### src/rtl/control_pkg.sv
// Shared definitions for the RV32I pipelined control path.
// Contents:
//   - base opcode and branch funct3 constants
//   - ALU, immediate-format, result-source and PC-source encodings
//   - the control word carried through the pipeline
//   - the bubble constant
//   - aluFromFunct3, the ALU-op helper shared by R-type and I-type ALU decode
package control_pkg;

    localparam logic [6:0] OP_LUI    = 7'b0110111;
    localparam logic [6:0] OP_AUIPC  = 7'b0010111;
    localparam logic [6:0] OP_JAL    = 7'b1101111;
    localparam logic [6:0] OP_JALR   = 7'b1100111;
    localparam logic [6:0] OP_BRANCH = 7'b1100011;
    localparam logic [6:0] OP_LOAD   = 7'b0000011;
    localparam logic [6:0] OP_STORE  = 7'b0100011;
    localparam logic [6:0] OP_IMM    = 7'b0010011;
    localparam logic [6:0] OP_REG    = 7'b0110011;
    localparam logic [6:0] OP_FENCE  = 7'b0001111;
    localparam logic [6:0] OP_SYSTEM = 7'b1110011;

    localparam logic [2:0] F3_BEQ  = 3'b000;
    localparam logic [2:0] F3_BNE  = 3'b001;
    localparam logic [2:0] F3_BLT  = 3'b100;
    localparam logic [2:0] F3_BGE  = 3'b101;
    localparam logic [2:0] F3_BLTU = 3'b110;
    localparam logic [2:0] F3_BGEU = 3'b111;

    typedef enum logic [3:0] {
        ALU_ADD    = 4'b0000,
        ALU_SUB    = 4'b0001,
        ALU_AND    = 4'b0010,
        ALU_OR     = 4'b0011,
        ALU_XOR    = 4'b0100,
        ALU_SLT    = 4'b0101,
        ALU_SLTU   = 4'b0110,
        ALU_SLL    = 4'b0111,
        ALU_SRL    = 4'b1000,
        ALU_SRA    = 4'b1001,
        ALU_PASS_B = 4'b1010
    } alu_op_t;

    typedef enum logic [2:0] {
        IMM_I = 3'b000,
        IMM_S = 3'b001,
        IMM_B = 3'b010,
        IMM_U = 3'b011,
        IMM_J = 3'b100
    } imm_src_t;

    typedef enum logic [1:0] {
        RES_ALU = 2'b00,
        RES_MEM = 2'b01,
        RES_PC4 = 2'b10
    } result_src_t;

    typedef enum logic [1:0] {
        PC_PLUS4  = 2'b00,
        PC_TARGET = 2'b01,
        PC_ALU    = 2'b10
    } pc_src_t;

    typedef struct packed {
        logic        reg_write;
        result_src_t result_src;
        logic        mem_write;
        logic [2:0]  funct3;
        alu_op_t     alu_control;
        logic        alu_src_a;
        logic        alu_src_b;
        logic        branch;
        logic        jump;
        logic        jalr;
    } ctrl_word_t;

    // A bubble writes nothing and never redirects the PC.
    localparam ctrl_word_t CTRL_BUBBLE = '{
        reg_write:   1'b0,
        result_src:  RES_ALU,
        mem_write:   1'b0,
        funct3:      3'b000,
        alu_control: ALU_ADD,
        alu_src_a:   1'b0,
        alu_src_b:   1'b0,
        branch:      1'b0,
        jump:        1'b0,
        jalr:        1'b0
    };

    // The alt bit selects SUB for funct3 000 and SRA for funct3 101;
    // callers decide when the alt bit is meaningful.
    function automatic alu_op_t aluFromFunct3(input logic [2:0] f3, input logic alt);
        alu_op_t op;
        op = ALU_ADD;
        case (f3)
            3'b000:  op = alt ? ALU_SUB : ALU_ADD;
            3'b001:  op = ALU_SLL;
            3'b010:  op = ALU_SLT;
            3'b011:  op = ALU_SLTU;
            3'b100:  op = ALU_XOR;
            3'b101:  op = alt ? ALU_SRA : ALU_SRL;
            3'b110:  op = ALU_OR;
            default: op = ALU_AND;
        endcase
        return op;
    endfunction

endpackage

### src/rtl/rv32i_decoder.sv
// Combinational RV32I decoder for the Decode stage.
// Ports:
//   i_opcode    instruction[6:0]
//   i_funct3    instruction[14:12]
//   i_funct7_5  instruction[30]
//   o_ctrl      control word; a bubble when the instruction is illegal
//   o_imm_src   immediate format
//   o_illegal   opcode/funct combination is not in the RV32I base set
module rv32i_decoder
    import control_pkg::*;
(
    input  logic [6:0] i_opcode,
    input  logic [2:0] i_funct3,
    input  logic       i_funct7_5,
    output ctrl_word_t o_ctrl,
    output imm_src_t   o_imm_src,
    output logic       o_illegal
);

    ctrl_word_t w_ctrl;
    logic       w_illegal;

    // Build the control word field by field from a bubble, then replace it
    // with a bubble again if any legality check failed, so an illegal
    // instruction never leaks write or redirect enables into the pipeline.
    always_comb begin
        w_ctrl        = CTRL_BUBBLE;
        w_ctrl.funct3 = i_funct3;
        o_imm_src     = IMM_I;
        w_illegal     = 1'b0;
        case (i_opcode)
            OP_LUI: begin
                w_ctrl.reg_write   = 1'b1;
                w_ctrl.alu_control = ALU_PASS_B;
                w_ctrl.alu_src_b   = 1'b1;
                o_imm_src          = IMM_U;
            end
            OP_AUIPC: begin
                w_ctrl.reg_write = 1'b1;
                w_ctrl.alu_src_a = 1'b1;
                w_ctrl.alu_src_b = 1'b1;
                o_imm_src        = IMM_U;
            end
            OP_JAL: begin
                w_ctrl.reg_write  = 1'b1;
                w_ctrl.result_src = RES_PC4;
                w_ctrl.alu_src_a  = 1'b1;
                w_ctrl.alu_src_b  = 1'b1;
                w_ctrl.jump       = 1'b1;
                o_imm_src         = IMM_J;
            end
            OP_JALR: begin
                w_ctrl.reg_write  = 1'b1;
                w_ctrl.result_src = RES_PC4;
                w_ctrl.alu_src_b  = 1'b1;
                w_ctrl.jalr       = 1'b1;
                w_illegal         = (i_funct3 != 3'b000);
            end
            OP_BRANCH: begin
                w_ctrl.branch      = 1'b1;
                w_ctrl.alu_control = ALU_SUB;
                o_imm_src          = IMM_B;
                w_illegal          = (i_funct3 == 3'b010) || (i_funct3 == 3'b011);
            end
            OP_LOAD: begin
                w_ctrl.reg_write  = 1'b1;
                w_ctrl.result_src = RES_MEM;
                w_ctrl.alu_src_b  = 1'b1;
                w_illegal         = (i_funct3 == 3'b011) || (i_funct3 == 3'b110) ||
                                    (i_funct3 == 3'b111);
            end
            OP_STORE: begin
                w_ctrl.mem_write = 1'b1;
                w_ctrl.alu_src_b = 1'b1;
                o_imm_src        = IMM_S;
                w_illegal        = (i_funct3[2] == 1'b1) || (i_funct3 == 3'b011);
            end
            OP_IMM: begin
                // Only the right shift uses bit 30; SLLI with it set is not RV32I.
                w_ctrl.reg_write   = 1'b1;
                w_ctrl.alu_src_b   = 1'b1;
                w_ctrl.alu_control = aluFromFunct3(i_funct3,
                                                   (i_funct3 == 3'b101) && i_funct7_5);
                w_illegal          = (i_funct3 == 3'b001) && i_funct7_5;
            end
            OP_REG: begin
                w_ctrl.reg_write   = 1'b1;
                w_ctrl.alu_control = aluFromFunct3(i_funct3, i_funct7_5);
                w_illegal          = i_funct7_5 && (i_funct3 != 3'b000) &&
                                     (i_funct3 != 3'b101);
            end
            // FENCE and ECALL/EBREAK retire as bubbles; FENCE.I and CSR
            // accesses belong to extensions and are rejected.
            OP_FENCE, OP_SYSTEM: begin
                w_illegal = (i_funct3 != 3'b000);
            end
            default: begin
                w_illegal = 1'b1;
            end
        endcase
        o_illegal = w_illegal;
        o_ctrl    = w_illegal ? CTRL_BUBBLE : w_ctrl;
    end

endmodule

### src/rtl/pipelined_control_unit.sv
// Control unit for the five-stage RV32I pipeline: decodes in D, carries the
// control word through ID/EX, EX/MEM and MEM/WB, and resolves branches/jumps in E.
// Ports:
//   clk, rst                      clock and async active-high reset
//   opcode_d, funct3_d, funct7_5_d instruction fields in D
//   stall_e, flush_e              hazard-unit hold / bubble requests for ID/EX
//   zero_e, lt_e, ltu_e           ALU compare flags in E
//   imm_src_d, illegal_d          combinational D outputs
//   alu_control_e, alu_src_a_e, alu_src_b_e, pc_src_e, reg_write_e, result_src_e
//   reg_write_m, result_src_m, mem_write_m, mem_funct3_m
//   reg_write_w, result_src_w
module pipelined_control_unit
    import control_pkg::*;
#(
    parameter int ALU_CTRL_W = 4
) (
    input  logic                  clk,
    input  logic                  rst,
    input  logic [6:0]            opcode_d,
    input  logic [2:0]            funct3_d,
    input  logic                  funct7_5_d,
    input  logic                  stall_e,
    input  logic                  flush_e,
    input  logic                  zero_e,
    input  logic                  lt_e,
    input  logic                  ltu_e,
    output logic [2:0]            imm_src_d,
    output logic                  illegal_d,
    output logic [ALU_CTRL_W-1:0] alu_control_e,
    output logic                  alu_src_a_e,
    output logic                  alu_src_b_e,
    output logic [1:0]            pc_src_e,
    output logic                  reg_write_e,
    output logic [1:0]            result_src_e,
    output logic                  reg_write_m,
    output logic [1:0]            result_src_m,
    output logic                  mem_write_m,
    output logic [2:0]            mem_funct3_m,
    output logic                  reg_write_w,
    output logic [1:0]            result_src_w
);

    ctrl_word_t  w_ctrlD;
    imm_src_t    w_immSrc;
    logic        w_branchTaken;

    ctrl_word_t  r_idEx;
    logic        r_exMemRegWrite;
    result_src_t r_exMemResultSrc;
    logic        r_exMemMemWrite;
    logic [2:0]  r_exMemFunct3;
    logic        r_memWbRegWrite;
    result_src_t r_memWbResultSrc;

    rv32i_decoder u_decoder (
        .i_opcode   (opcode_d),
        .i_funct3   (funct3_d),
        .i_funct7_5 (funct7_5_d),
        .o_ctrl     (w_ctrlD),
        .o_imm_src  (w_immSrc),
        .o_illegal  (illegal_d)
    );

    assign imm_src_d = w_immSrc;

    // Flush is checked before stall so a simultaneous request yields a bubble.
    always_ff @(posedge clk or posedge rst) begin
        if (rst) begin
            r_idEx <= CTRL_BUBBLE;
        end else if (flush_e) begin
            r_idEx <= CTRL_BUBBLE;
        end else if (!stall_e) begin
            r_idEx <= w_ctrlD;
        end
    end

    // Downstream of E nothing stalls; only the fields later stages use are kept.
    always_ff @(posedge clk or posedge rst) begin
        if (rst) begin
            r_exMemRegWrite  <= 1'b0;
            r_exMemResultSrc <= RES_ALU;
            r_exMemMemWrite  <= 1'b0;
            r_exMemFunct3    <= 3'b000;
            r_memWbRegWrite  <= 1'b0;
            r_memWbResultSrc <= RES_ALU;
        end else begin
            r_exMemRegWrite  <= r_idEx.reg_write;
            r_exMemResultSrc <= r_idEx.result_src;
            r_exMemMemWrite  <= r_idEx.mem_write;
            r_exMemFunct3    <= r_idEx.funct3;
            r_memWbRegWrite  <= r_exMemRegWrite;
            r_memWbResultSrc <= r_exMemResultSrc;
        end
    end

    // Branch condition from the funct3 held in ID/EX; 010/011 never reach
    // here as branches because D turns them into bubbles.
    always_comb begin
        w_branchTaken = 1'b0;
        case (r_idEx.funct3)
            F3_BEQ:  w_branchTaken = zero_e;
            F3_BNE:  w_branchTaken = !zero_e;
            F3_BLT:  w_branchTaken = lt_e;
            F3_BGE:  w_branchTaken = !lt_e;
            F3_BLTU: w_branchTaken = ltu_e;
            F3_BGEU: w_branchTaken = !ltu_e;
            default: w_branchTaken = 1'b0;
        endcase
    end

    always_comb begin
        if (r_idEx.jalr) begin
            pc_src_e = PC_ALU;
        end else if (r_idEx.jump || (r_idEx.branch && w_branchTaken)) begin
            pc_src_e = PC_TARGET;
        end else begin
            pc_src_e = PC_PLUS4;
        end
    end

    // Wider ALU control buses carry the 4-bit op zero-extended.
    always_comb begin
        alu_control_e      = '0;
        alu_control_e[3:0] = r_idEx.alu_control;
    end

    assign alu_src_a_e  = r_idEx.alu_src_a;
    assign alu_src_b_e  = r_idEx.alu_src_b;
    assign reg_write_e  = r_idEx.reg_write;
    assign result_src_e = r_idEx.result_src;
    assign reg_write_m  = r_exMemRegWrite;
    assign result_src_m = r_exMemResultSrc;
    assign mem_write_m  = r_exMemMemWrite;
    assign mem_funct3_m = r_exMemFunct3;
    assign reg_write_w  = r_memWbRegWrite;
    assign result_src_w = r_memWbResultSrc;

endmodule

### config.mk
export PLATFORM = asap7
export DESIGN_NAME = pipelined_control_unit
export DESIGN_NICKNAME = d
export VERILOG_FILES = /design/src/rtl/control_pkg.sv /design/src/rtl/rv32i_decoder.sv /design/src/rtl/pipelined_control_unit.sv
export SDC_FILE = /design/constraint.sdc
export NUM_CORES = 1
export LEC_CHECK = 0
export BUFFER_PORTS_ARGS = -buffer_cell BUFx2_ASAP7_75t_R
export CAP_MARGIN = 20
export CORE_MARGIN = 2
export CORE_UTILIZATION = 61
export CORNER = BC
export CTS_BUF_LIST = BUFx4_ASAP7_75t_R
export CTS_CLUSTER_SIZE = 10
export DETAILED_ROUTE_END_ITERATION = 10
export PLACE_DENSITY = 0.88
export SYNTH_ARGS = -nofsm -noshare
export SYNTH_HDL_FRONTEND = slang
export SYNTH_HIERARCHICAL = 1
export SYNTH_MINIMUM_KEEP_SIZE = 0
export SYNTH_SLANG_ARGS = --single-unit
export TNS_END_PERCENT = 20
### constraint.sdc
# times in ps, capacitances in fF
create_clock -name clk -period 355 [get_ports clk]
set_input_delay 0 -clock clk [delete_from_list [all_inputs] [get_ports clk]]
set_output_delay 0 -clock clk [all_outputs]
set_load 5 [all_outputs]
### asap7_excerpts/config.mk
# From asap7/config.mk (excerpt)
# A value set with ?= is a default, which the design's own settings replace.
export DONT_USE_CELLS          = *x1p*_ASAP7* *xp*_ASAP7*
export DONT_USE_CELLS          += SDF* ICG*
export IO_PLACER_H             ?= M4
export IO_PLACER_V             ?= M5
export PLACE_DENSITY ?= 0.60
export MIN_ROUTING_LAYER       ?= M2
export MIN_CLK_ROUTING_LAYER   ?= M4
export MAX_ROUTING_LAYER       ?= M7
### asap7_excerpts/tech.lef
# From asap7/lef/asap7_tech_1x_201209.lef (excerpt)
LAYER M1
  TYPE ROUTING ;
  DIRECTION VERTICAL ;
  PITCH 0.036 ;
  WIDTH 0.018 ;
END M1
LAYER M2
  TYPE ROUTING ;
  DIRECTION HORIZONTAL ;
  WIDTH 0.018 ;
  PITCH 0.045 0.036 ;
END M2
LAYER M3
  TYPE ROUTING ;
  DIRECTION VERTICAL ;
  PITCH 0.036 ;
  WIDTH 0.018 ;
END M3
LAYER M4
  TYPE ROUTING ;
  DIRECTION HORIZONTAL ;
  PITCH 0.048 ;
  WIDTH 0.024 ;
END M4
LAYER M5
  TYPE ROUTING ;
  DIRECTION VERTICAL ;
  PITCH 0.048 ;
  WIDTH 0.024 ;
END M5
LAYER M6
  TYPE ROUTING ;
  DIRECTION HORIZONTAL ;
  PITCH 0.064 ;
  WIDTH 0.032 ;
END M6
LAYER M7
  TYPE ROUTING ;
  DIRECTION VERTICAL ;
  PITCH 0.064 ;
  WIDTH 0.032 ;
  TYPE ROUTING ;
  DIRECTION VERTICAL ;
END M7
# From asap7/lef/asap7sc7p5t_28_R_1x_220121a.lef (excerpt)
SITE asap7sc7p5t
  CLASS CORE ;
  SIZE 0.054 BY 0.270 ;
END asap7sc7p5t
### asap7_excerpts/setRC.tcl
# From asap7/setRC.tcl (excerpt)
# kohm/um and fF/um, for estimates until the routed wires are extracted.
set_layer_rc -layer M2 -resistance 4.62311E-02 -capacitance 1.84542E-01
set_layer_rc -layer M3 -resistance 3.63251E-02 -capacitance 1.53955E-01
set_layer_rc -layer M4 -resistance 2.03083E-02 -capacitance 1.89434E-01
set_layer_rc -layer M5 -resistance 1.93005E-02 -capacitance 1.71593E-01
set_layer_rc -layer M6 -resistance 1.18619E-02 -capacitance 1.76146E-01
set_layer_rc -layer M7 -resistance 1.25311E-02 -capacitance 1.47030E-01
set_wire_rc -signal -resistance 3.23151E-02 -capacitance 1.73323E-01
set_wire_rc -clock -resistance 5.13971E-02 -capacitance 1.44549E-01
### asap7_excerpts/cells.lib
/* An excerpt, not the whole library; the values are those that the flow read. Cells: for some kinds
   of gate, the type with the most total area after synthesis of the first run. Some cells of the
   worst setup path after synthesis of the first run are included. Some of that path's arcs have
   their delay table, with only the index points near the path's slews and loads. The other tables
   are samples, cut to their first index points. All files have the units and conditions of the
   first. Other cells, attributes and tables are omitted. */
/* asap7/lib/NLDM/asap7sc7p5t_AO_RVT_FF_nldm_211120.lib.gz */
library (asap7sc7p5t_AO_RVT_FF_nldm_211120) {
  delay_model : table_lookup;
  capacitive_load_unit (1,ff);
  leakage_power_unit : "1pW";
  time_unit : "1ps";
  voltage_unit : "1V";
  input_threshold_pct_fall : 50;
  input_threshold_pct_rise : 50;
  nom_temperature : 0;
  nom_voltage : 0.77;
  output_threshold_pct_fall : 50;
  output_threshold_pct_rise : 50;
  slew_lower_threshold_pct_fall : 10;
  slew_lower_threshold_pct_rise : 10;
  slew_upper_threshold_pct_fall : 90;
  slew_upper_threshold_pct_rise : 90;
  operating_conditions (PVT_0P77V_0C) {
    process : 1;
    temperature : 0;
    voltage : 0.77;
  }
  cell (AO21x1_ASAP7_75t_R) {
    area : 0.08748;
    leakage_power () {
      value : 82.0151;
    }
    pin (Y) {
      direction : output;
      function : "(A1 * A2) + (B)";
    }
    pin (A1) {
      direction : input;
      capacitance : 0.620008;
    }
    pin (A2) {
      direction : input;
      capacitance : 0.634173;
    }
    pin (B) {
      direction : input;
      capacitance : 0.634463;
    }
  }
}
/* asap7/lib/NLDM/asap7sc7p5t_INVBUF_RVT_FF_nldm_220122.lib.gz */
library (asap7sc7p5t_INVBUF_RVT_FF_nldm_211120) {
  lu_table_template (delay_template_7x7_x1) {
    variable_1 : input_net_transition;
    variable_2 : total_output_net_capacitance;
  }
  cell (BUFx2_ASAP7_75t_R) {
    area : 0.0729;
    pin (Y) {
      direction : output;
      function : "A";
      timing () {
        related_pin : "A";
        timing_sense : positive_unate;
        timing_type : combinational;
        cell_rise (delay_template_7x7_x1) {
          index_1 ("5, 10, 20");
          index_2 ("5.76, 11.52");
          values ( \
            "19.2469, 27.0069", \
            "20.7855, 28.5441", \
            "23.4934, 31.2509" \
          );
        }
      }
    }
    pin (A) {
      direction : input;
      capacitance : 0.577042;
    }
  }
  cell (INVx1_ASAP7_75t_R) {
    area : 0.04374;
    leakage_power () {
      value : 32.6162;
    }
    pin (Y) {
      direction : output;
      function : "!A";
      timing () {
        related_pin : "A";
        timing_sense : negative_unate;
        timing_type : combinational;
        cell_fall (delay_template_7x7_x1) {
          index_1 ("10, 20, 40");
          index_2 ("2.88, 5.76");
          values ( \
            "11.3697, 17.9746", \
            "14.3589, 21.2492", \
            "18.6943, 27.2499" \
          );
        }
      }
    }
    pin (A) {
      direction : input;
      capacitance : 0.683716;
    }
  }
}
/* asap7/lib/NLDM/asap7sc7p5t_OA_RVT_FF_nldm_211120.lib.gz */
library (asap7sc7p5t_OA_RVT_FF_nldm_211120) {
  lu_table_template (delay_template_7x7_x1) {
    variable_1 : input_net_transition;
    variable_2 : total_output_net_capacitance;
  }
  cell (OAI21x1_ASAP7_75t_R) {
    area : 0.11664;
    pin (Y) {
      direction : output;
      function : "(!A1 * !A2) + (!B)";
      timing () {
        related_pin : "A2";
        timing_sense : negative_unate;
        timing_type : combinational;
        cell_rise (delay_template_7x7_x1) {
          index_1 ("5, 10");
          index_2 ("0.72, 1.44");
          values ( \
            "7.62249, 9.5004", \
            "8.79694, 10.7015" \
          );
        }
      }
    }
    pin (A1) {
      direction : input;
      capacitance : 1.23921;
    }
    pin (A2) {
      direction : input;
      capacitance : 1.07892;
    }
    pin (B) {
      direction : input;
      capacitance : 1.37889;
    }
  }
}
/* asap7/lib/NLDM/asap7sc7p5t_SIMPLE_RVT_FF_nldm_211120.lib.gz */
library (asap7sc7p5t_SIMPLE_RVT_FF_nldm_250407) {
  lu_table_template (delay_template_7x7) {
    variable_1 : input_net_transition;
    variable_2 : total_output_net_capacitance;
  }
  cell (AND2x2_ASAP7_75t_R) {
    area : 0.08748;
    cell_leakage_power : 91.3895;
    leakage_power () {
      value : 91.3895;
    }
    pin (Y) {
      direction : output;
      function : "(A * B)";
    }
    pin (A) {
      direction : input;
      capacitance : 0.565527;
    }
    pin (B) {
      direction : input;
      capacitance : 0.577011;
    }
  }
  cell (AND5x1_ASAP7_75t_R) {
    area : 0.11664;
    pin (Y) {
      direction : output;
      function : "(A * B * C * D * E)";
      timing () {
        related_pin : "E";
        timing_sense : positive_unate;
        timing_type : combinational;
        cell_fall (delay_template_7x7) {
          index_1 ("5, 10");
          index_2 ("5.76, 11.52, 23.04");
          values ( \
            "28.9746, 42.4572, 69.1685", \
            "30.6769, 44.174, 70.8789" \
          );
        }
      }
    }
    pin (A) {
      direction : input;
      capacitance : 0.565781;
    }
    pin (B) {
      direction : input;
      capacitance : 0.521039;
    }
    pin (C) {
      direction : input;
      capacitance : 0.519626;
    }
    pin (D) {
      direction : input;
      capacitance : 0.519304;
    }
    pin (E) {
      direction : input;
      capacitance : 0.560405;
    }
  }
  cell (OR3x1_ASAP7_75t_R) {
    area : 0.08748;
    pin (Y) {
      direction : output;
      function : "(A) + (B) + (C)";
      timing () {
        related_pin : "C";
        timing_sense : positive_unate;
        timing_type : combinational;
        cell_fall (delay_template_7x7) {
          index_1 ("10, 20");
          index_2 ("0.72, 1.44, 2.88");
          values ( \
            "20.6325, 23.1986, 27.4568", \
            "22.3352, 24.8895, 29.1497" \
          );
        }
      }
    }
    pin (A) {
      direction : input;
      capacitance : 0.653695;
    }
    pin (B) {
      direction : input;
      capacitance : 0.613187;
    }
    pin (C) {
      direction : input;
      capacitance : 0.646268;
    }
  }
}
/* asap7/lib/NLDM/asap7sc7p5t_SEQ_RVT_FF_nldm_220123.lib */
library (asap7sc7p5t_SEQ_RVT_FF_nldm_220123) {
  power_lut_template (passive_power_template_7x1) {
    variable_1 : input_transition_time;
  }
  cell (DFFASRHQNx1_ASAP7_75t_R) {
    area : 0.37908;
    leakage_power () {
      value : 190.671;
    }
    pin (QN) {
      direction : output;
      function : "IQN";
    }
    pin (CLK) {
      direction : input;
      capacitance : 0.503152;
      internal_power () {
        when : "(!D * !RESETN * !SETN * !QN)";
        rise_power (passive_power_template_7x1) {
          index_1 ("5, 10");
          values ( \
            "0.3345, 0.32966" \
          );
        }
      }
    }
    pin (D) {
      direction : input;
      capacitance : 0.623429;
    }
    pin (RESETN) {
      direction : input;
      capacitance : 0.802909;
    }
    pin (SETN) {
      direction : input;
      capacitance : 1.16446;
    }
    ff (IQN,IQNN) {
      clear : "!SETN";
      clocked_on : "CLK";
      next_state : "!D";
      preset : "!RESETN";
    }
  }
}
# ---- After elaboration in Yosys (flattened, before gate mapping)
# Cells that the tools add are included.
dict set report word_totals {
  reg_bits 26
  inputBits 18
  output_inout_bits 25
  word_cells 87
}
dict set report classes {
  n_eq_ne 25
  n_mux 23
  n_reduce_logical 23
}
# op count
set ops {}
lappend ops {{4-bit one-hot mux with 7 select lines} 2}
lappend ops {{16-bit two-way mux} 3}
lappend ops {{7-bit equality test (second input constant)} 4}
lappend ops {{3-bit equality test (second input constant)} 8}
lappend ops {{7-bit by 6-bit equality test with 1-bit output (second input constant)} 3}
lappend ops {{4-bit one-hot mux with 4 select lines} 1}
lappend ops {{7-bit by 5-bit equality test with 1-bit output (second input constant)} 2}
lappend ops {{7-bit OR reduction} 2}
lappend ops {{1-bit two-way mux} 12}
lappend ops {{3-bit one-hot mux with 4 select lines} 1}
lappend ops {{7-bit by 2-bit equality test with 1-bit output (second input constant)} 1}
lappend ops {{7-bit by 4-bit equality test with 1-bit output (second input constant)} 1}
lappend ops {{1-bit one-hot mux with 7 select lines} 1}
lappend ops {{3-bit by 1-bit equality test with 1-bit output (second input constant)} 2}
lappend ops {{3-bit by 2-bit equality test with 1-bit output (second input constant)} 2}
lappend ops {{3-bit logical NOT} 2}
lappend ops {{1-bit one-hot mux with 6 select lines} 1}
lappend ops {{2-bit OR reduction} 3}
lappend ops {{3-bit OR reduction} 2}
lappend ops {{1-bit logical AND} 5}
lappend ops {{1-bit logical OR} 5}
lappend ops {{2-bit one-hot mux with 2 select lines} 1}
lappend ops {{1-bit logical NOT} 3}
lappend ops {{3-bit inequality test (second input constant)} 1}
lappend ops {{3 further kinds} 3}

# ---- Longest topological paths before layout
# Gate-level depths: netlist of the first run.
dict set report depth {
  ltp_word 8
  ltp_mapped 9
  mapped_depth_nobuf 7
}

# ---- Cells and area by module
# Netlist of the first run, hierarchy kept.
# mod instances cells_each area_per_inst_um2 seq_area_each_um2
set modules_own_cells {}
lappend modules_own_cells {pipelined_control_unit 1 124 17.525 9.856}
lappend modules_own_cells {rv32i_decoder 1 85 8.354 0.000}

# ---- Worst setup path before layout of the first run
# Ideal clock, no wire load.
dict set report synth_timing {
  kind {input to register}
  startpoint {input port funct3_d[2]}
  endpoint {register r_idEx (netlist bit reg_write_e)}
  setup_ps 14.6
  arrival_time_ps 153.7
  required_time_ps 340.4
  slack_ps 186.7
  path_stages 9
  n_path_buf 2
  path_cell_list {BUFx4f > INVx1 > OR3x1 > AND5x1 > OAI21x1 > BUFx2 > AND4x2 > AO21x1 > AND2x4}
}
# element line
set synth_lines {}
lappend synth_lines {{from (decl)} pipelined_control_unit.sv:20} ;# input logic [2:0] funct3_d,
lappend synth_lines {{to (signal assigned)} pipelined_control_unit.sv:73} ;# r_idEx <= w_ctrlD;
lappend synth_lines {{to (decl)} pipelined_control_unit.sv:47} ;# ctrl_word_t r_idEx;

# ---- Final worst setup path of the first run
dict set report layout_timing {
  startpoint {register r_idEx[10] (netlist bit)}
  endpoint {output port pc_src_e[0]}
}
dict set report layout_between {
  elab_chain_len 6
  elab_cells_between_ends 11
  classes_between {5 x eq/ne; 3 x mux; 3 x reduce/logical}
}
# element line
set layout_rtl {}
lappend layout_rtl {{3-bit equality test, or another cell as far along} pipelined_control_unit.sv:100} ;# case (r_idEx.funct3)
lappend layout_rtl {{1-bit one-hot mux with 6 select lines (*)} pipelined_control_unit.sv:100}
lappend layout_rtl {{1-bit logical AND (*)} pipelined_control_unit.sv:114} ;# end else if (r_idEx.jump || (r_idEx.branch && w_branchTaken)) begin
lappend layout_rtl {{1-bit logical OR (*)} pipelined_control_unit.sv:114}
lappend layout_rtl {{1-bit two-way mux (*)} pipelined_control_unit.sv:114}
lappend layout_rtl {{2-bit two-way mux (*)} pipelined_control_unit.sv:112} ;# if (r_idEx.jalr) begin
lappend layout_rtl {{to (decl)} pipelined_control_unit.sv:32} ;# output logic [1:0] pc_src_e,
# Every way passes the cells marked *; elsewhere a longest branch is shown, timed or not.

# ---- Use of the excerpt's cells after synthesis of the first run
# cell_type count area_um2
set synth_cell_usage {}
lappend synth_cell_usage {DFFASRHQNx1 26 9.856}
lappend synth_cell_usage {AND2x2 37 3.237}
lappend synth_cell_usage {AO21x1 25 2.187}
lappend synth_cell_usage {INVx1 36 1.575}
lappend synth_cell_usage {BUFx2 11 0.802}
lappend synth_cell_usage {OR3x1 4 0.350}
lappend synth_cell_usage {AND5x1 2 0.233}
lappend synth_cell_usage {OAI21x1 1 0.117}
lappend synth_cell_usage {{other types (29)} 67 7.523}
lappend synth_cell_usage {{all cells} 209 25.880}

# ---- Slew, load and delay along the worst setup path after synthesis of the first run
# Ideal clock, no wire load.
dict set report synth_launch {
  kind {input to register}
  input_arrival_ps 0.0
}
# cell_type pins edge_in_out input_transition_ps fanout load_fF arc_delay_ps out_arrival_ps
set synth_arcs {}
lappend synth_arcs {BUFx4f A->Y rise->rise 0.0 8 5.41 12.9 12.9}
lappend synth_arcs {INVx1 A->Y rise->fall 11.2 5 3.07 12.2 25.1}
lappend synth_arcs {OR3x1 C->Y fall->fall 17.2 1 0.55 21.2 46.3}
lappend synth_arcs {AND5x1 E->Y fall->fall 7.7 1 1.08 18.9 65.3}
lappend synth_arcs {OAI21x1 A2->Y fall->rise 8.7 2 1.21 9.8 75.0}
lappend synth_arcs {BUFx2 A->Y rise->rise 14.6 10 6.92 23.6 98.6}
lappend synth_arcs {AND4x2 C->Y rise->rise 23.5 1 0.63 26.8 125.5}
lappend synth_arcs {AO21x1 A2->Y rise->rise 9.4 1 1.09 14.7 140.2}
lappend synth_arcs {AND2x4 B->Y rise->rise 9.9 1 0.62 13.5 153.7}
dict set report synth_path_end {
  arrival_time_ps 153.7
  required_time_ps 340.4
  slack_ps 186.7
}

==> results of run 1 <==
sequential cells by signal, indices dropped and copies added, names as in the netlist, 2 cells and up:
register	cells
r_idEx	7
result_src_m	2
alu_control_e	4
mem_funct3_m	3
result_src_e	2
result_src_w	2
synthesized netlist by cell type (2+ instances only):
cell,instances,area share
OA211x2,3,0.014
BUFx6f,4,0.023
AO21x1,25,0.085
AND4x1,2,0.0079
AND2x4,4,0.023
OR2x2,2,0.0068
INVx2,3,0.0068
NAND2x1,2,0.0068
AND5x1,2,0.0090
AND4x2,12,0.054
NOR2x1,2,0.0068
INVx1,36,0.061
AND3x1,5,0.017
AND2x2,37,0.13
AO221x1,2,0.011
AND3x2,2,0.0079
OR5x1,3,0.014
OA21x2,4,0.016
BUFx2,11,0.031
OR3x1,4,0.014
AO32x1,2,0.0090
BUFx4f,2,0.0090
DFFASRHQNx1,26,0.38
where the power goes:
group | switching (mW) | internal, mW | leakage [nW]
clock | 0.0342 | 0.0220 | 0.277
combinational | 0.0238 | 0.0130 | 14.1
sequential | 0.000379 | 0.0613 | 2.60
worst max path at each step:
stage | startpoint | to | cells past startpoint
after global routing | r_idEx[10] | pc_src_e[0] | 5
after CTS | r_idEx[10] | pc_src_e[0] | 5
after detailed placement | opcode_d[4] | reg_write_e | 8
final | r_idEx[10] | pc_src_e[0] | 5
after global placement | opcode_d[6] | reg_write_e | 8
after floorplan | funct3_d[2] | reg_write_e | 9
layer usage:
metal | part of all wire | routed length, um | GRT usage
M7 | 0 | 0 | 0
M6 | 0 | 0 | 0
M5 | 0.022 | 11 | 0.01350
M4 | 0.095 | 48 | 0.01641
M3 | 0.49 | 245 | 0.1127
M2 | 0.39 | 198 | 0.1213
critical path, cell delays in order (launching register included):
cell	delay, ps
DFFASRHQNx1	50
AND2x2	22
AO21x1	16
AO21x1	15
OA21x2	16
BUFx2	19
kinds of logic (layout without fill, tap and decap cells):
| logic type | Yosys count | in the layout | share of synthesized area |
|---|---|---|---|
| other cells | 1 | 26 | 0.001690 |
| buf+inv | 58 | 87 | 0.1363 |
| simple gates | 83 | 83 | 0.3194 |
| compound gates | 40 | 40 | 0.1555 |
| flops | 26 | 26 | 0.3808 |
| xor+xnor | 1 | 1 | 0.006197 |
area by class of cell:
class / instances / area (um^2)
clock inverter: 1 / 0.07290
tap: 46 / 1.341
multi-input combinational: 124 / 12.45
inverter: 40 / 1.823
timing repair buffer: 43 / 3.135
tie: 26 / 1.137
fill: 212 / 9.783
clock buffer: 3 / 0.3062
sequential: 26 / 9.856
timing repair:
action                                 4_1_cts  5_1_grt
hold buffers                                 1        0
resized for setup                            0        0
endpoints found under the hold margin       26        0
==> flow_summary.html, run 1 <==
<table>
<tr><th>Metric</th><th>Value</th></tr>
<tr><th colspan="2">Clock tree</th></tr>
<tr><td>Clock sink total</td><td>26</td></tr>
<tr><td>Clk slew on worst S/H paths</td><td>20 ps</td></tr>
<tr><td>Clock tree from TritonCTS</td><td>done</td></tr>
<tr><td>Clk Latency, worst-skew pair</td><td>40 ps</td></tr>
<tr><td>Setup bufs post-CTS</td><td>0</td></tr>
<tr><td>CTS H-Tree Depth</td><td>1</td></tr>
<tr><td>CTS Buf Count</td><td>3</td></tr>
<tr><td>Root cell of the clock tree</td><td>BUFx4</td></tr>
<tr><td>Number of buffers on the longest clock path</td><td>2</td></tr>
<tr><th colspan="2">Worst setup path</th></tr>
<tr><td>Crit path required time</td><td>355 ps</td></tr>
<tr><td>Crit path DAT</td><td>178 ps</td></tr>
<tr><td>Crit Reg-Reg Startpoint</td><td>r_idEx[9]</td></tr>
<tr><td>Worst flop-to-flop path endpoint</td><td>r_idEx[9]</td></tr>
<tr><td>Critical path launch point type</td><td>flip-flop</td></tr>
<tr><td>Crit path kind</td><td>flip-flop to output port</td></tr>
<tr><td>Worst R2R Path Depth</td><td>4</td></tr>
<tr><td>Endpoint kind of the worst setup timing path</td><td>output port</td></tr>
<tr><td>Worst setup slack for register-to-register paths</td><td>235 ps</td></tr>
<tr><td>Max Fanout on Critical Path</td><td>3</td></tr>
<tr><th colspan="2">Logic synthesis</th></tr>
<tr><td>Share of synthesized area occupied by flip-flops and latches</td><td>0.3808</td></tr>
<tr><td>Post-Synthesis Mean Instance Area</td><td>0.1238 um^2</td></tr>
<tr><td>Number of distinct library cells after synthesis</td><td>37</td></tr>
<tr><td>Post-synthesis instance area</td><td>25.88 um^2</td></tr>
<tr><td>Proportion of synthesized flip-flops having asynchronous set or reset</td><td>1.000</td></tr>
<tr><td>Synth Instances</td><td>209</td></tr>
<tr><td>Number of warnings reported in the yosys synthesis log</td><td>33</td></tr>
<tr><td>Top_reg_cell synth</td><td>DFFASRHQNx1</td></tr>
<tr><td>Post-synthesis sequential element count</td><td>26</td></tr>
<tr><th colspan="2">STA</th></tr>
<tr><td>Final period utilization</td><td>0.5017</td></tr>
<tr><td>Pins over their slew limit</td><td>0</td></tr>
<tr><td>Post-route worst hold slack</td><td>1.137 ps</td></tr>
<tr><td>Skew final</td><td>1.077 ps</td></tr>
<tr><td>Final hold vios</td><td>0</td></tr>
<tr><td>Setup slack after layout</td><td>176.9 ps</td></tr>
<tr><td>Setup repair after global routing missed its margin</td><td>false</td></tr>
<tr><td>Time the final worst path needs with I/O delays and setup</td><td>178.1 ps</td></tr>
<tr><td>Setup-failing EPs final</td><td>0</td></tr>
<tr><td>Worst slew margin relative to its limit</td><td>0.5056</td></tr>
<tr><td>Transition time at the pin with the least slew margin</td><td>158.2 ps</td></tr>
<tr><td>Total Negative Setup Slacks</td><td>0 ps</td></tr>
<tr><td>Max frequency</td><td>5615 MHz</td></tr>
<tr><th colspan="2">Worst hold path</th></tr>
<tr><td>Hold path startpoint</td><td>funct3_d[1]</td></tr>
<tr><td>Type of the worst min-delay path</td><td>primary input to flip-flop</td></tr>
<tr><td>WHS Endpoint</td><td>r_idEx[10]</td></tr>
<tr><td>Instance count along the most critical hold path</td><td>4</td></tr>
<tr><th colspan="2">Layout</th></tr>
<tr><td>Non-Filler Instances</td><td>309</td></tr>
<tr><td>Utilization after layout</td><td>0.7548</td></tr>
<tr><td>ANT cells</td><td>0</td></tr>
<tr><td>Final-stage net count</td><td>282</td></tr>
<tr><td>Commonest non-fill, non-tap cell in the layout</td><td>BUFx2</td></tr>
<tr><td>Cell area after layout</td><td>30.12 um^2</td></tr>
<tr><td>Share of cells above drive strength 1</td><td>0.4601</td></tr>
<tr><td>Commonest cells after routing, fill and taps aside</td><td>BUFx2 (43), AND2x2 (37), INVx1 (36)</td></tr>
<tr><td>Area Overhead vs Synth</td><td>16.39%</td></tr>
<tr><th colspan="2">Place</th></tr>
<tr><td>Placed cell count</td><td>304</td></tr>
<tr><td>Cell Area, Placed</td><td>29.67 um^2</td></tr>
<tr><td>Number of buffers added on ports</td><td>42</td></tr>
<tr><td>Setup Slack @ Placement</td><td>168.2 ps</td></tr>
<tr><td>Placer's final routability congestion estimate</td><td>0.5260</td></tr>
<tr><td>Hpwl dp</td><td>405.2 um</td></tr>
<tr><th colspan="2">Global routing</th></tr>
<tr><td>Wire length of the first global-routing pass</td><td>819 um</td></tr>
<tr><td>Via count of the first global-routing pass</td><td>1758</td></tr>
<tr><td>Total Routing Usage GR</td><td>0.05463</td></tr>
<tr><td>Overflow left after global routing</td><td>0</td></tr>
<tr><td>Largest net degree at the start of global routing</td><td>27</td></tr>
<tr><th colspan="2">Run status</th></tr>
<tr><td>Run status</td><td>completed</td></tr>
<tr><th colspan="2">Die</th></tr>
<tr><td>Num rows</td><td>23</td></tr>
<tr><td>Number of top-level pins</td><td>43</td></tr>
<tr><td>Width of the chip</td><td>10.51 um</td></tr>
<tr><td>Initial core utilization</td><td>0.6485</td></tr>
<tr><td>Core Box Area</td><td>39.91 um^2</td></tr>
<tr><td>Die H</td><td>10.51 um</td></tr>
<tr><td>Die area</td><td>110.5 um^2</td></tr>
<tr><th colspan="2">Route</th></tr>
<tr><td>Vias per inst</td><td>6.210</td></tr>
<tr><td>Routed vias</td><td>1919</td></tr>
<tr><td>Remaining design rule violation count</td><td>0</td></tr>
<tr><td>Drt initial violations</td><td>36</td></tr>
<tr><td>Total wirelength of the detailed-routed design</td><td>504 um</td></tr>
<tr><td>DRT Pass-1 Iters</td><td>2</td></tr>
<tr><td>Wirelength per Cell</td><td>1.631 um</td></tr>
<tr><td>Final ANT Viol Nets</td><td>0</td></tr>
<tr><th colspan="2">Pwr</th></tr>
<tr><td>Static Leakage</td><td>16.96 nW</td></tr>
<tr><td>Power density normalized to cell area</td><td>5138 mW/mm^2</td></tr>
<tr><td>Maximum vdd ir drop</td><td>2.527 mV</td></tr>
<tr><td>Total power draw</td><td>0.1548 mW</td></tr>
<tr><th colspan="2">Job</th></tr>
<tr><td>Max_cap viols</td><td>0</td></tr>
</table>
No activity file was read; power rests on OpenSTA's default activity.
==> run 2: changes to the inputs <==
Settings changed: ABC_AREA from default to 1, CORE_UTILIZATION 61 to 52, PLACE_DENSITY 0.88 to 0.8.
Clock period 355 ps to 160 ps, I/O delays scaled along.
==> flow_summary.html, run 2 <==
<table>
<tr><th>Metric</th><th>Value</th></tr>
<tr><th colspan="2">STA</th></tr>
<tr><td>Final hold vios</td><td>0 (unchanged)</td></tr>
<tr><td>Pins over their slew limit</td><td>0 (unchanged)</td></tr>
<tr><td>Setup repair after global routing missed its margin</td><td>true</td></tr>
<tr><td>Total Negative Setup Slacks</td><td>-31.64 ps (-31.64 ps)</td></tr>
<tr><td>Setup slack after layout</td><td>-22.40 ps (-199.3 ps)</td></tr>
<tr><td>Max frequency</td><td>5482 MHz</td></tr>
<tr><td>Time the final worst path needs with I/O delays and setup</td><td>182.4 ps</td></tr>
<tr><td>Final period utilization</td><td>1.140</td></tr>
<tr><td>Skew final</td><td>0.3736 ps (-0.7035 ps)</td></tr>
<tr><td>Transition time at the pin with the least slew margin</td><td>62.21 ps (-95.99 ps)</td></tr>
<tr><td>Setup-failing EPs final</td><td>2 (+2)</td></tr>
<tr><td>Worst slew margin relative to its limit</td><td>0.8056 (+0.3000)</td></tr>
<tr><th colspan="2">Place</th></tr>
<tr><td>Number of buffers added on ports</td><td>42 (unchanged)</td></tr>
<tr><td>Placer's final routability congestion estimate</td><td>0.5366 (+2.0%)</td></tr>
<tr><td>Hpwl dp</td><td>455 um (+12%)</td></tr>
<tr><td>Setup Slack @ Placement</td><td>-24.17 ps (-192.4 ps)</td></tr>
<tr><td>Placed cell count</td><td>357 (+17%)</td></tr>
<tr><th colspan="2">Die</th></tr>
<tr><td>Core Box Area</td><td>53.93 um^2 (+35%)</td></tr>
<tr><td>Width of the chip</td><td>11.50 um (+9.3%)</td></tr>
<tr><td>Die area</td><td>132.1 um^2 (+20%)</td></tr>
<tr><td>Die H</td><td>11.50 um (+9.3%)</td></tr>
<tr><td>Num rows</td><td>27 (+17%)</td></tr>
<tr><td>Initial core utilization</td><td>0.5418 (-0.1068)</td></tr>
<tr><td>Number of top-level pins</td><td>43 (unchanged)</td></tr>
<tr><th colspan="2">Worst hold path</th></tr>
<tr><td>Type of the worst min-delay path</td><td>primary input to flip-flop</td></tr>
<tr><th colspan="2">Pwr</th></tr>
<tr><td>Maximum vdd ir drop</td><td>3.367 mV (+33%)</td></tr>
<tr><td>Static Leakage</td><td>20.90 nW (+23%)</td></tr>
<tr><td>Power density normalized to cell area</td><td>9813 mW/mm^2 (+91%)</td></tr>
<tr><th colspan="2">Logic synthesis</th></tr>
<tr><td>Post-Synthesis Mean Instance Area</td><td>0.1353 um^2 (+9.2%)</td></tr>
<tr><td>Most used standard cells in the synthesized netlist</td><td>INVx1 (34), DFFASRHQNx1 (26), AO21x1 (22), NAND2x1 (21), AND3x1 (19)</td></tr>
<tr><td>Fraction of synthesized cell area in xor and xnor cells</td><td>0.005489 (-0.0007082)</td></tr>
<tr><td>Post-synth top area share</td><td>0.3373 (-0.04352)</td></tr>
<tr><td>Compound-gate portion of the synthesized area</td><td>0.1193 (-0.03623)</td></tr>
<tr><td>Share of synthesized cell area in full adder, half adder and majority cells</td><td>0 (unchanged)</td></tr>
<tr><td>Synth Instances</td><td>216 (+3.3%)</td></tr>
<tr><td>Post-synthesis instance area</td><td>29.22 um^2 (+13%)</td></tr>
<tr><td>Library cell occupying the most area in the post-synthesis netlist</td><td>DFFASRHQNx1</td></tr>
<tr><td>Proportion of synthesized flip-flops having asynchronous set or reset</td><td>1.000 (unchanged)</td></tr>
<tr><td>Post-synthesis sequential element count</td><td>26 (unchanged)</td></tr>
<tr><td>Number of distinct library cells after synthesis</td><td>34 (-8.1%)</td></tr>
<tr><td>Cell with the most instances after synthesis</td><td>INVx1</td></tr>
<tr><td>Ranking of synthesized cells by area</td><td>DFFASRHQNx1 (34%), NOR3x2 (11%), AO21x1 (6.6%), NAND2x1 (6.3%), AND3x1 (5.7%)</td></tr>
<tr><td>Synthesized-area fraction occupied by and/or/nand/nor cells</td><td>0.4057 (+0.08625)</td></tr>
<tr><td>Number of warnings reported in the yosys synthesis log</td><td>33 (unchanged)</td></tr>
<tr><td>Share of synthesized area occupied by flip-flops and latches</td><td>0.3373 (-0.04352)</td></tr>
<tr><td>Top_reg_cell synth</td><td>DFFASRHQNx1</td></tr>
<tr><td>Combinational family with the most area after synthesis</td><td>simple AND/OR/NAND/NOR gates</td></tr>
<tr><th colspan="2">Worst setup path</th></tr>
<tr><td>Crit path DAT</td><td>182 ps (+4 ps)</td></tr>
<tr><td>Crit path required time</td><td>160 ps (-195 ps)</td></tr>
<tr><td>Endpoint kind of the worst setup timing path</td><td>output port</td></tr>
<tr><td>Worst setup slack for register-to-register paths</td><td>42 ps (-193 ps)</td></tr>
<tr><td>Crit path kind</td><td>flip-flop to output port</td></tr>
<tr><td>Critical path launch point type</td><td>flip-flop</td></tr>
<tr><td>Max Fanout on Critical Path</td><td>3 (unchanged)</td></tr>
<tr><th colspan="2">Run status</th></tr>
<tr><td>Run status</td><td>complete, but fails checks</td></tr>
<tr><td>Failing checks</td><td>negative setup slack</td></tr>
<tr><th colspan="2">Job</th></tr>
<tr><td>Max_cap viols</td><td>0 (unchanged)</td></tr>
<tr><th colspan="2">Clock tree</th></tr>
<tr><td>Clk Latency, worst-skew pair</td><td>40 ps (about the same)</td></tr>
<tr><td>Clock sink total</td><td>26 (unchanged)</td></tr>
<tr><td>Clk slew on worst S/H paths</td><td>20 ps (about the same)</td></tr>
<tr><td>CTS H-Tree Depth</td><td>1 (unchanged)</td></tr>
<tr><td>Clock tree from TritonCTS</td><td>done</td></tr>
<tr><td>Number of buffers on the longest clock path</td><td>2 (unchanged)</td></tr>
<tr><td>CTS Buf Count</td><td>3 (unchanged)</td></tr>
<tr><td>Root cell of the clock tree</td><td>BUFx4</td></tr>
<tr><th colspan="2">Global routing</th></tr>
<tr><td>Overflow left after global routing</td><td>0 (unchanged)</td></tr>
<tr><td>Total Routing Usage GR</td><td>0.04846 (-0.006168)</td></tr>
<tr><td>Largest net degree at the start of global routing</td><td>27 (unchanged)</td></tr>
<tr><td>Wire length of the first global-routing pass</td><td>868 um (+6.0%)</td></tr>
<tr><td>Via count of the first global-routing pass</td><td>1922 (+9.3%)</td></tr>
<tr><th colspan="2">Route</th></tr>
<tr><td>Drt initial violations</td><td>35 (-2.8%)</td></tr>
<tr><td>Final ANT Viol Nets</td><td>0 (unchanged)</td></tr>
<tr><td>Routed vias</td><td>1978 (+3.1%)</td></tr>
<tr><td>Total wirelength of the detailed-routed design</td><td>503 um (-0.20%)</td></tr>
<tr><td>Vias per inst</td><td>5.390 (-13%)</td></tr>
<tr><td>Wirelength per Cell</td><td>1.371 um (-16%)</td></tr>
<tr><td>DRT Pass-1 Iters</td><td>3 (+1)</td></tr>
<tr><td>Remaining design rule violation count</td><td>0 (unchanged)</td></tr>
<tr><th colspan="2">Layout</th></tr>
<tr><td>Share of cells above drive strength 1</td><td>0.4153 (-0.04474)</td></tr>
<tr><td>Final-stage net count</td><td>332 (+18%)</td></tr>
<tr><td>Flip-flop count of the largest register, all copies and words added</td><td>7 (unchanged)</td></tr>
<tr><td>Area Overhead vs Synth</td><td>29.19%</td></tr>
<tr><td>Commonest cells after routing, fill and taps aside</td><td>BUFx2 (44), INVx1 (34), BUFx3 (34)</td></tr>
<tr><td>Non-Filler Instances</td><td>367 (+19%)</td></tr>
<tr><td>Commonest non-fill, non-tap cell in the layout</td><td>BUFx2</td></tr>
<tr><td>ANT cells</td><td>0 (unchanged)</td></tr>
<tr><td>Most flop-heavy register</td><td>r_idEx</td></tr>
</table>
-- run 2: cell count changes after synthesis, moves of 4 or more --
cell     previous run  this run
AND3x1              5        19
AOI21x1             1         5
AND2x4              4         0
NOR3x2              0        11
NOR2x1              2        16
NAND2x2             0         8
AND2x2             37         2
NOR3x1              0         4
NAND2x1             2        21
OAI21x1             1         5
AND4x2             12         0
-- run 2: worst paths after layout --
path,depth (start not counted),endpoint,startpoint
worst min register to register,1,result_src_w[0],result_src_m[0]
min in group asynchronous,5,mem_write_m,rst
max in group asynchronous,5,r_idEx[1],rst
worst max register to register,4,r_idEx[11],r_idEx[11]
worst max-delay path,8,pc_src_e[0],r_idEx[11]
worst min-delay path,4,r_idEx[12],stall_e
-- run 2: worst max-delay path: stages (launching register included) --
cell	delay, ps
DFFASRHQNx1	56
INVx5	12
NAND2x2	8
NAND2x1	9
OAI21x1	9
OAI21x1	11
NAND2x1	8
AOI21x1	9
BUFx3	18
-- run 2: through the flow --
| step | cell area (um^2) | power [mW] | hold WS (ps) | utilization |
|---|---|---|---|---|
| after CTS | 37.75 | 0.3711 | 0.7261 | 0.6999 |
| after detailed placement | 36.83 | 0.2541 | 22.93 | 0.6829 |
| after global routing | 37.75 | 0.3826 | 2.565 | 0.6999 |
| after floorplan | 30.65 | 0.2203 | 12.29 | - |
| final | 37.75 | 0.3704 | 0.7345 | 0.6999 |
| after global placement | 36.83 | 0.2533 | 23.07 | 0.6829 |
-- run 2: logic make-up after synthesis --
family | after synthesis
compound gates | 35
buf+inv | 59
simple gates | 94
xor+xnor | 1
other cells | 1
flops | 26
-- run 2: repair_timing --
item | in CTS | in global routing
hold buffers | 3 | 0
setup buffers | 3 | 0
gates resized for setup | 1 | 0
endpoints found under the hold margin | 42 | 0
pin swaps | 3 | 1
setup endpoints to repair | 2 | 2
-- run 2: cell type report --
type | count | area (um^2)
clock buffers | 3 | 0.3062
clock inverters | 1 | 0.05832
fillers | 279 | 16.18
inverters | 44 | 2.216
multi-input cells | 130 | 15.69
flip-flops and latches | 26 | 9.856
well taps | 54 | 1.575
tie cells | 26 | 1.137
repair buffers | 83 | 6.911
-- run 2: power by group --
| group | switching [mW] | total (mW) | internal [mW] | leakage (nW) |
|---|---|---|---|---|
| clock | 0.0710 | 0.118 | 0.0475 | 0.261 |
| sequential | 0.000689 | 0.134 | 0.133 | 2.58 |
| combinational | 0.0742 | 0.118 | 0.0442 | 18.1 |
| total | 0.146 | 0.370 | 0.225 | 20.9 |
-- run 2: metal layers --
metal | GRT usage | routed length, um | share of wire | vias to the layer above
M6 | 0 | 0 | 0 | 0
M3 | 0.09932 | 247 | 0.49 | 87
M1 | - | - | - | 824
M2 | 0.1082 | 201 | 0.40 | 1051
M5 | 0.01810 | 20 | 0.040 | 0
M7 | 0 | 0 | 0 | -
M4 | 0.008955 | 34 | 0.068 | 16
==> run 3: changes to the inputs <==
Settings changed: CORE_MARGIN 2 to 1.2.
==> flow_summary.html, run 3 (same netlist as run 2, synthesis figures left out) <==
<table>
<tr><th>Metric</th><th>Value</th></tr>
<tr><th colspan="2">Layout</th></tr>
<tr><td>Flip-flop count of the largest register, all copies and words added</td><td>7 (unchanged)</td></tr>
<tr><td>Utilization after layout</td><td>0.6914 (-0.008561)</td></tr>
<tr><td>Share of cells above drive strength 1</td><td>0.4078 (-0.007568)</td></tr>
<tr><td>Most flop-heavy register</td><td>r_idEx</td></tr>
<tr><td>ANT cells</td><td>0 (unchanged)</td></tr>
<tr><td>Area Overhead vs Synth</td><td>28.54%</td></tr>
<tr><td>Commonest cells after routing, fill and taps aside</td><td>BUFx2 (43), INVx1 (34), BUFx3 (32)</td></tr>
<tr><td>Final-stage net count</td><td>329 (-0.90%)</td></tr>
<tr><td>Register area</td><td>9.856 um^2 (unchanged)</td></tr>
<tr><td>Layout filler cell count</td><td>291 (+4.3%)</td></tr>
<tr><td>Commonest non-fill, non-tap cell in the layout</td><td>BUFx2</td></tr>
<tr><td>Footprint of the multi-input gates</td><td>15.69 um^2 (unchanged)</td></tr>
<tr><td>Cell area after layout</td><td>37.56 um^2 (-0.50%)</td></tr>
<tr><th colspan="2">Place</th></tr>
<tr><td>Cell Area, Placed</td><td>36.80 um^2 (about the same)</td></tr>
<tr><td>Hpwl dp</td><td>416.6 um (-8.4%)</td></tr>
<tr><td>Setup Slack @ Placement</td><td>-25.74 ps (-1.569 ps)</td></tr>
<tr><td>Placer's final routability congestion estimate</td><td>0.5367 (about the same)</td></tr>
<tr><td>Number of buffers added on ports</td><td>42 (unchanged)</td></tr>
<tr><th colspan="2">Worst setup path</th></tr>
<tr><td>Crit path kind</td><td>flip-flop to output port</td></tr>
<tr><td>Worst R2R Path Depth</td><td>3 (-1)</td></tr>
<tr><td>Library cell appearing most often on the critical path</td><td>NAND2x1</td></tr>
<tr><td>CP endpoint</td><td>pc_src_e[0]</td></tr>
<tr><td>Worst flop-to-flop path endpoint</td><td>r_idEx[11]</td></tr>
<tr><td>Cell-by-cell listing of the critical path</td><td>NAND2x1 &gt; NAND2x1 &gt; OAI21x1 &gt; OAI21x1 &gt; NAND2x1 &gt; AOI21x1 &gt; BUFx3</td></tr>
<tr><td>Crit path from</td><td>r_idEx[11]</td></tr>
<tr><td>Max incr delay on CP</td><td>56 ps (about the same)</td></tr>
<tr><td>Slowest stage cell, crit path</td><td>DFFASRHQNx1</td></tr>
<tr><td>Worst setup slack for register-to-register paths</td><td>54 ps (+12 ps)</td></tr>
<tr><td>Endpoint kind of the worst setup timing path</td><td>output port</td></tr>
<tr><td>Crit path required time</td><td>160 ps (about the same)</td></tr>
<tr><td>Max Fanout on Critical Path</td><td>2 (-1)</td></tr>
<tr><td>Critical path launch point type</td><td>flip-flop</td></tr>
<tr><td>Crit path DAT</td><td>181 ps (-2 ps)</td></tr>
<tr><td>Crit Reg-Reg Startpoint</td><td>r_idEx[11]</td></tr>
<tr><th colspan="2">Route</th></tr>
<tr><td>Routed vias</td><td>1980 (+0.10%)</td></tr>
<tr><td>DRT Pass-1 Iters</td><td>4 (+1)</td></tr>
<tr><td>Vias per inst</td><td>5.455 (+1.2%)</td></tr>
<tr><td>Remaining design rule violation count</td><td>0 (unchanged)</td></tr>
<tr><td>Final ANT Viol Nets</td><td>0 (unchanged)</td></tr>
<tr><td>Total wirelength of the detailed-routed design</td><td>462 um (-8.2%)</td></tr>
<tr><td>Drt initial violations</td><td>18 (-49%)</td></tr>
<tr><td>Wirelength per Cell</td><td>1.273 um (-7.1%)</td></tr>
<tr><th colspan="2">Job</th></tr>
<tr><td>Max_cap viols</td><td>0 (unchanged)</td></tr>
<tr><th colspan="2">Global routing</th></tr>
<tr><td>Via count of the first global-routing pass</td><td>1887 (-1.8%)</td></tr>
<tr><td>Wire length of the first global-routing pass</td><td>813 um (-6.3%)</td></tr>
<tr><td>Largest net degree at the start of global routing</td><td>27 (unchanged)</td></tr>
<tr><td>Total Routing Usage GR</td><td>0.06261 (+0.01415)</td></tr>
<tr><td>Overflow left after global routing</td><td>0 (unchanged)</td></tr>
<tr><th colspan="2">Run status</th></tr>
<tr><td>Run status</td><td>complete, but fails checks</td></tr>
<tr><td>Failing checks</td><td>negative setup slack</td></tr>
<tr><th colspan="2">Pwr</th></tr>
<tr><td>Maximum vdd ir drop</td><td>2.640 mV (-22%)</td></tr>
<tr><td>Power density normalized to cell area</td><td>9716 mW/mm^2 (-0.98%)</td></tr>
<tr><td>Static Leakage</td><td>20.76 nW (-0.66%)</td></tr>
<tr><th colspan="2">STA</th></tr>
<tr><td>Transition time at the pin with the least slew margin</td><td>60.83 ps (-1.377 ps)</td></tr>
<tr><td>Post-route worst hold slack</td><td>0.3784 ps (-0.3562 ps)</td></tr>
<tr><td>Final period utilization</td><td>1.129 (-0.01070)</td></tr>
<tr><td>Time the final worst path needs with I/O delays and setup</td><td>180.7 ps (-1.711 ps)</td></tr>
<tr><td>Setup repair after global routing missed its margin</td><td>true</td></tr>
<tr><td>Total Negative Setup Slacks</td><td>-28.31 ps (+3.326 ps)</td></tr>
<tr><td>Setup-failing EPs final</td><td>2 (unchanged)</td></tr>
<tr><td>Setup slack after layout</td><td>-20.69 ps (+1.711 ps)</td></tr>
<tr><td>Final hold vios</td><td>0 (unchanged)</td></tr>
<tr><td>Worst slew margin relative to its limit</td><td>0.8099 (+0.004304)</td></tr>
<tr><td>Skew final</td><td>2.104 ps (+1.731 ps)</td></tr>
<tr><td>Pins over their slew limit</td><td>0 (unchanged)</td></tr>
<tr><td>Max frequency</td><td>5534 MHz (+0.95%)</td></tr>
<tr><th colspan="2">Clock tree</th></tr>
<tr><td>CTS Buf Count</td><td>3 (unchanged)</td></tr>
<tr><td>Number of buffers on the longest clock path</td><td>2 (unchanged)</td></tr>
<tr><td>Clock tree from TritonCTS</td><td>done</td></tr>
<tr><td>Clk Latency, worst-skew pair</td><td>40 ps (about the same)</td></tr>
<tr><td>CTS H-Tree Depth</td><td>1 (unchanged)</td></tr>
<tr><td>Clk slew on worst S/H paths</td><td>18 ps (about the same)</td></tr>
<tr><td>Clock sink total</td><td>26 (unchanged)</td></tr>
<tr><td>Root cell of the clock tree</td><td>BUFx4</td></tr>
<tr><th colspan="2">Die</th></tr>
<tr><td>Width of the chip</td><td>9.895 um (-14%)</td></tr>
<tr><td>Num rows</td><td>27 (unchanged)</td></tr>
<tr><td>Initial core utilization</td><td>0.5378 (-0.003929)</td></tr>
<tr><td>Number of top-level pins</td><td>43 (unchanged)</td></tr>
<tr><td>Die area</td><td>97.91 um^2 (-26%)</td></tr>
<tr><td>Core Box Area</td><td>54.33 um^2 (+0.73%)</td></tr>
<tr><td>Die H</td><td>9.895 um (-14%)</td></tr>
<tr><th colspan="2">Worst hold path</th></tr>
<tr><td>Type of the worst min-delay path</td><td>primary input to flip-flop</td></tr>
</table>
-- run 3: what timing repair did --
| action | in CTS | in global routing |
|---|---|---|
| resized for setup | 1 | 2 |
| hold buffers | 3 | 0 |
| pin swaps | 3 | 0 |
| endpoints found under the hold margin | 42 | 0 |
| setup endpoints to repair | 2 | 2 |
| setup buffers | 1 | 0 |
-- run 3: worst min path at each step --
stage | start | endpoint | slack [ps] | cells after the start
final | stall_e | alu_src_b_e | 0.4 | 4
after global routing | stall_e | alu_src_b_e | 0.7 | 4
after CTS | stall_e | alu_src_b_e | 0.6 | 4
after detailed placement | rst | mem_write_m | 23 | 3
after global placement | rst | mem_write_m | 23 | 3
after floorplan | flush_e | alu_control_e[3] | 12 | 2
-- run 3: report_power, final --
part / internal, mW / switching (mW)
Clock: 0.0455 / 0.0660
Combinational: 0.0451 / 0.0745
Sequential: 0.133 / 0.000681
Total: 0.224 / 0.141
-- run 3: metrics by stage --
stage	power (mW)	std cells
2_1_floorplan	0.2203	241
3_3_place_gp	0.2534	356
4_1_cts	0.3650	363
5_1_grt	0.3775	363
3_5_place_dp	0.2541	356
6_report	0.3649	363
-- run 3: area by class of cell --
type,count,area share
tie,26,0.03028
multi-input combinational,130,0.4177
timing repair buffer,80,0.1805
tap,54,0.04193
sequential,26,0.2624
inverter,44,0.05901
clock buffer,3,0.008152
-- run 3: critical path, delay by kind of cell (launching register included) --
kind	cells	cell delay [ps]
flops	1	56
buf+inv	1	18
compound gates	3	27
simple gates	3	39
-- run 3: per-layer routing --
| metal | vias to the layer above | GRT usage | part of all wire | wire length, um |
|---|---|---|---|---|
| M1 | 819 | - | - | - |
| M3 | 91 | 0.1305 | 0.51 | 236 |
| M6 | 0 | 0 | 0 | 0 |
| M5 | 0 | 0.02392 | 0.032 | 15 |
| M7 | - | 0 | 0 | 0 |
| M2 | 1055 | 0.1369 | 0.38 | 175 |
| M4 | 15 | 0.01275 | 0.076 | 35 |
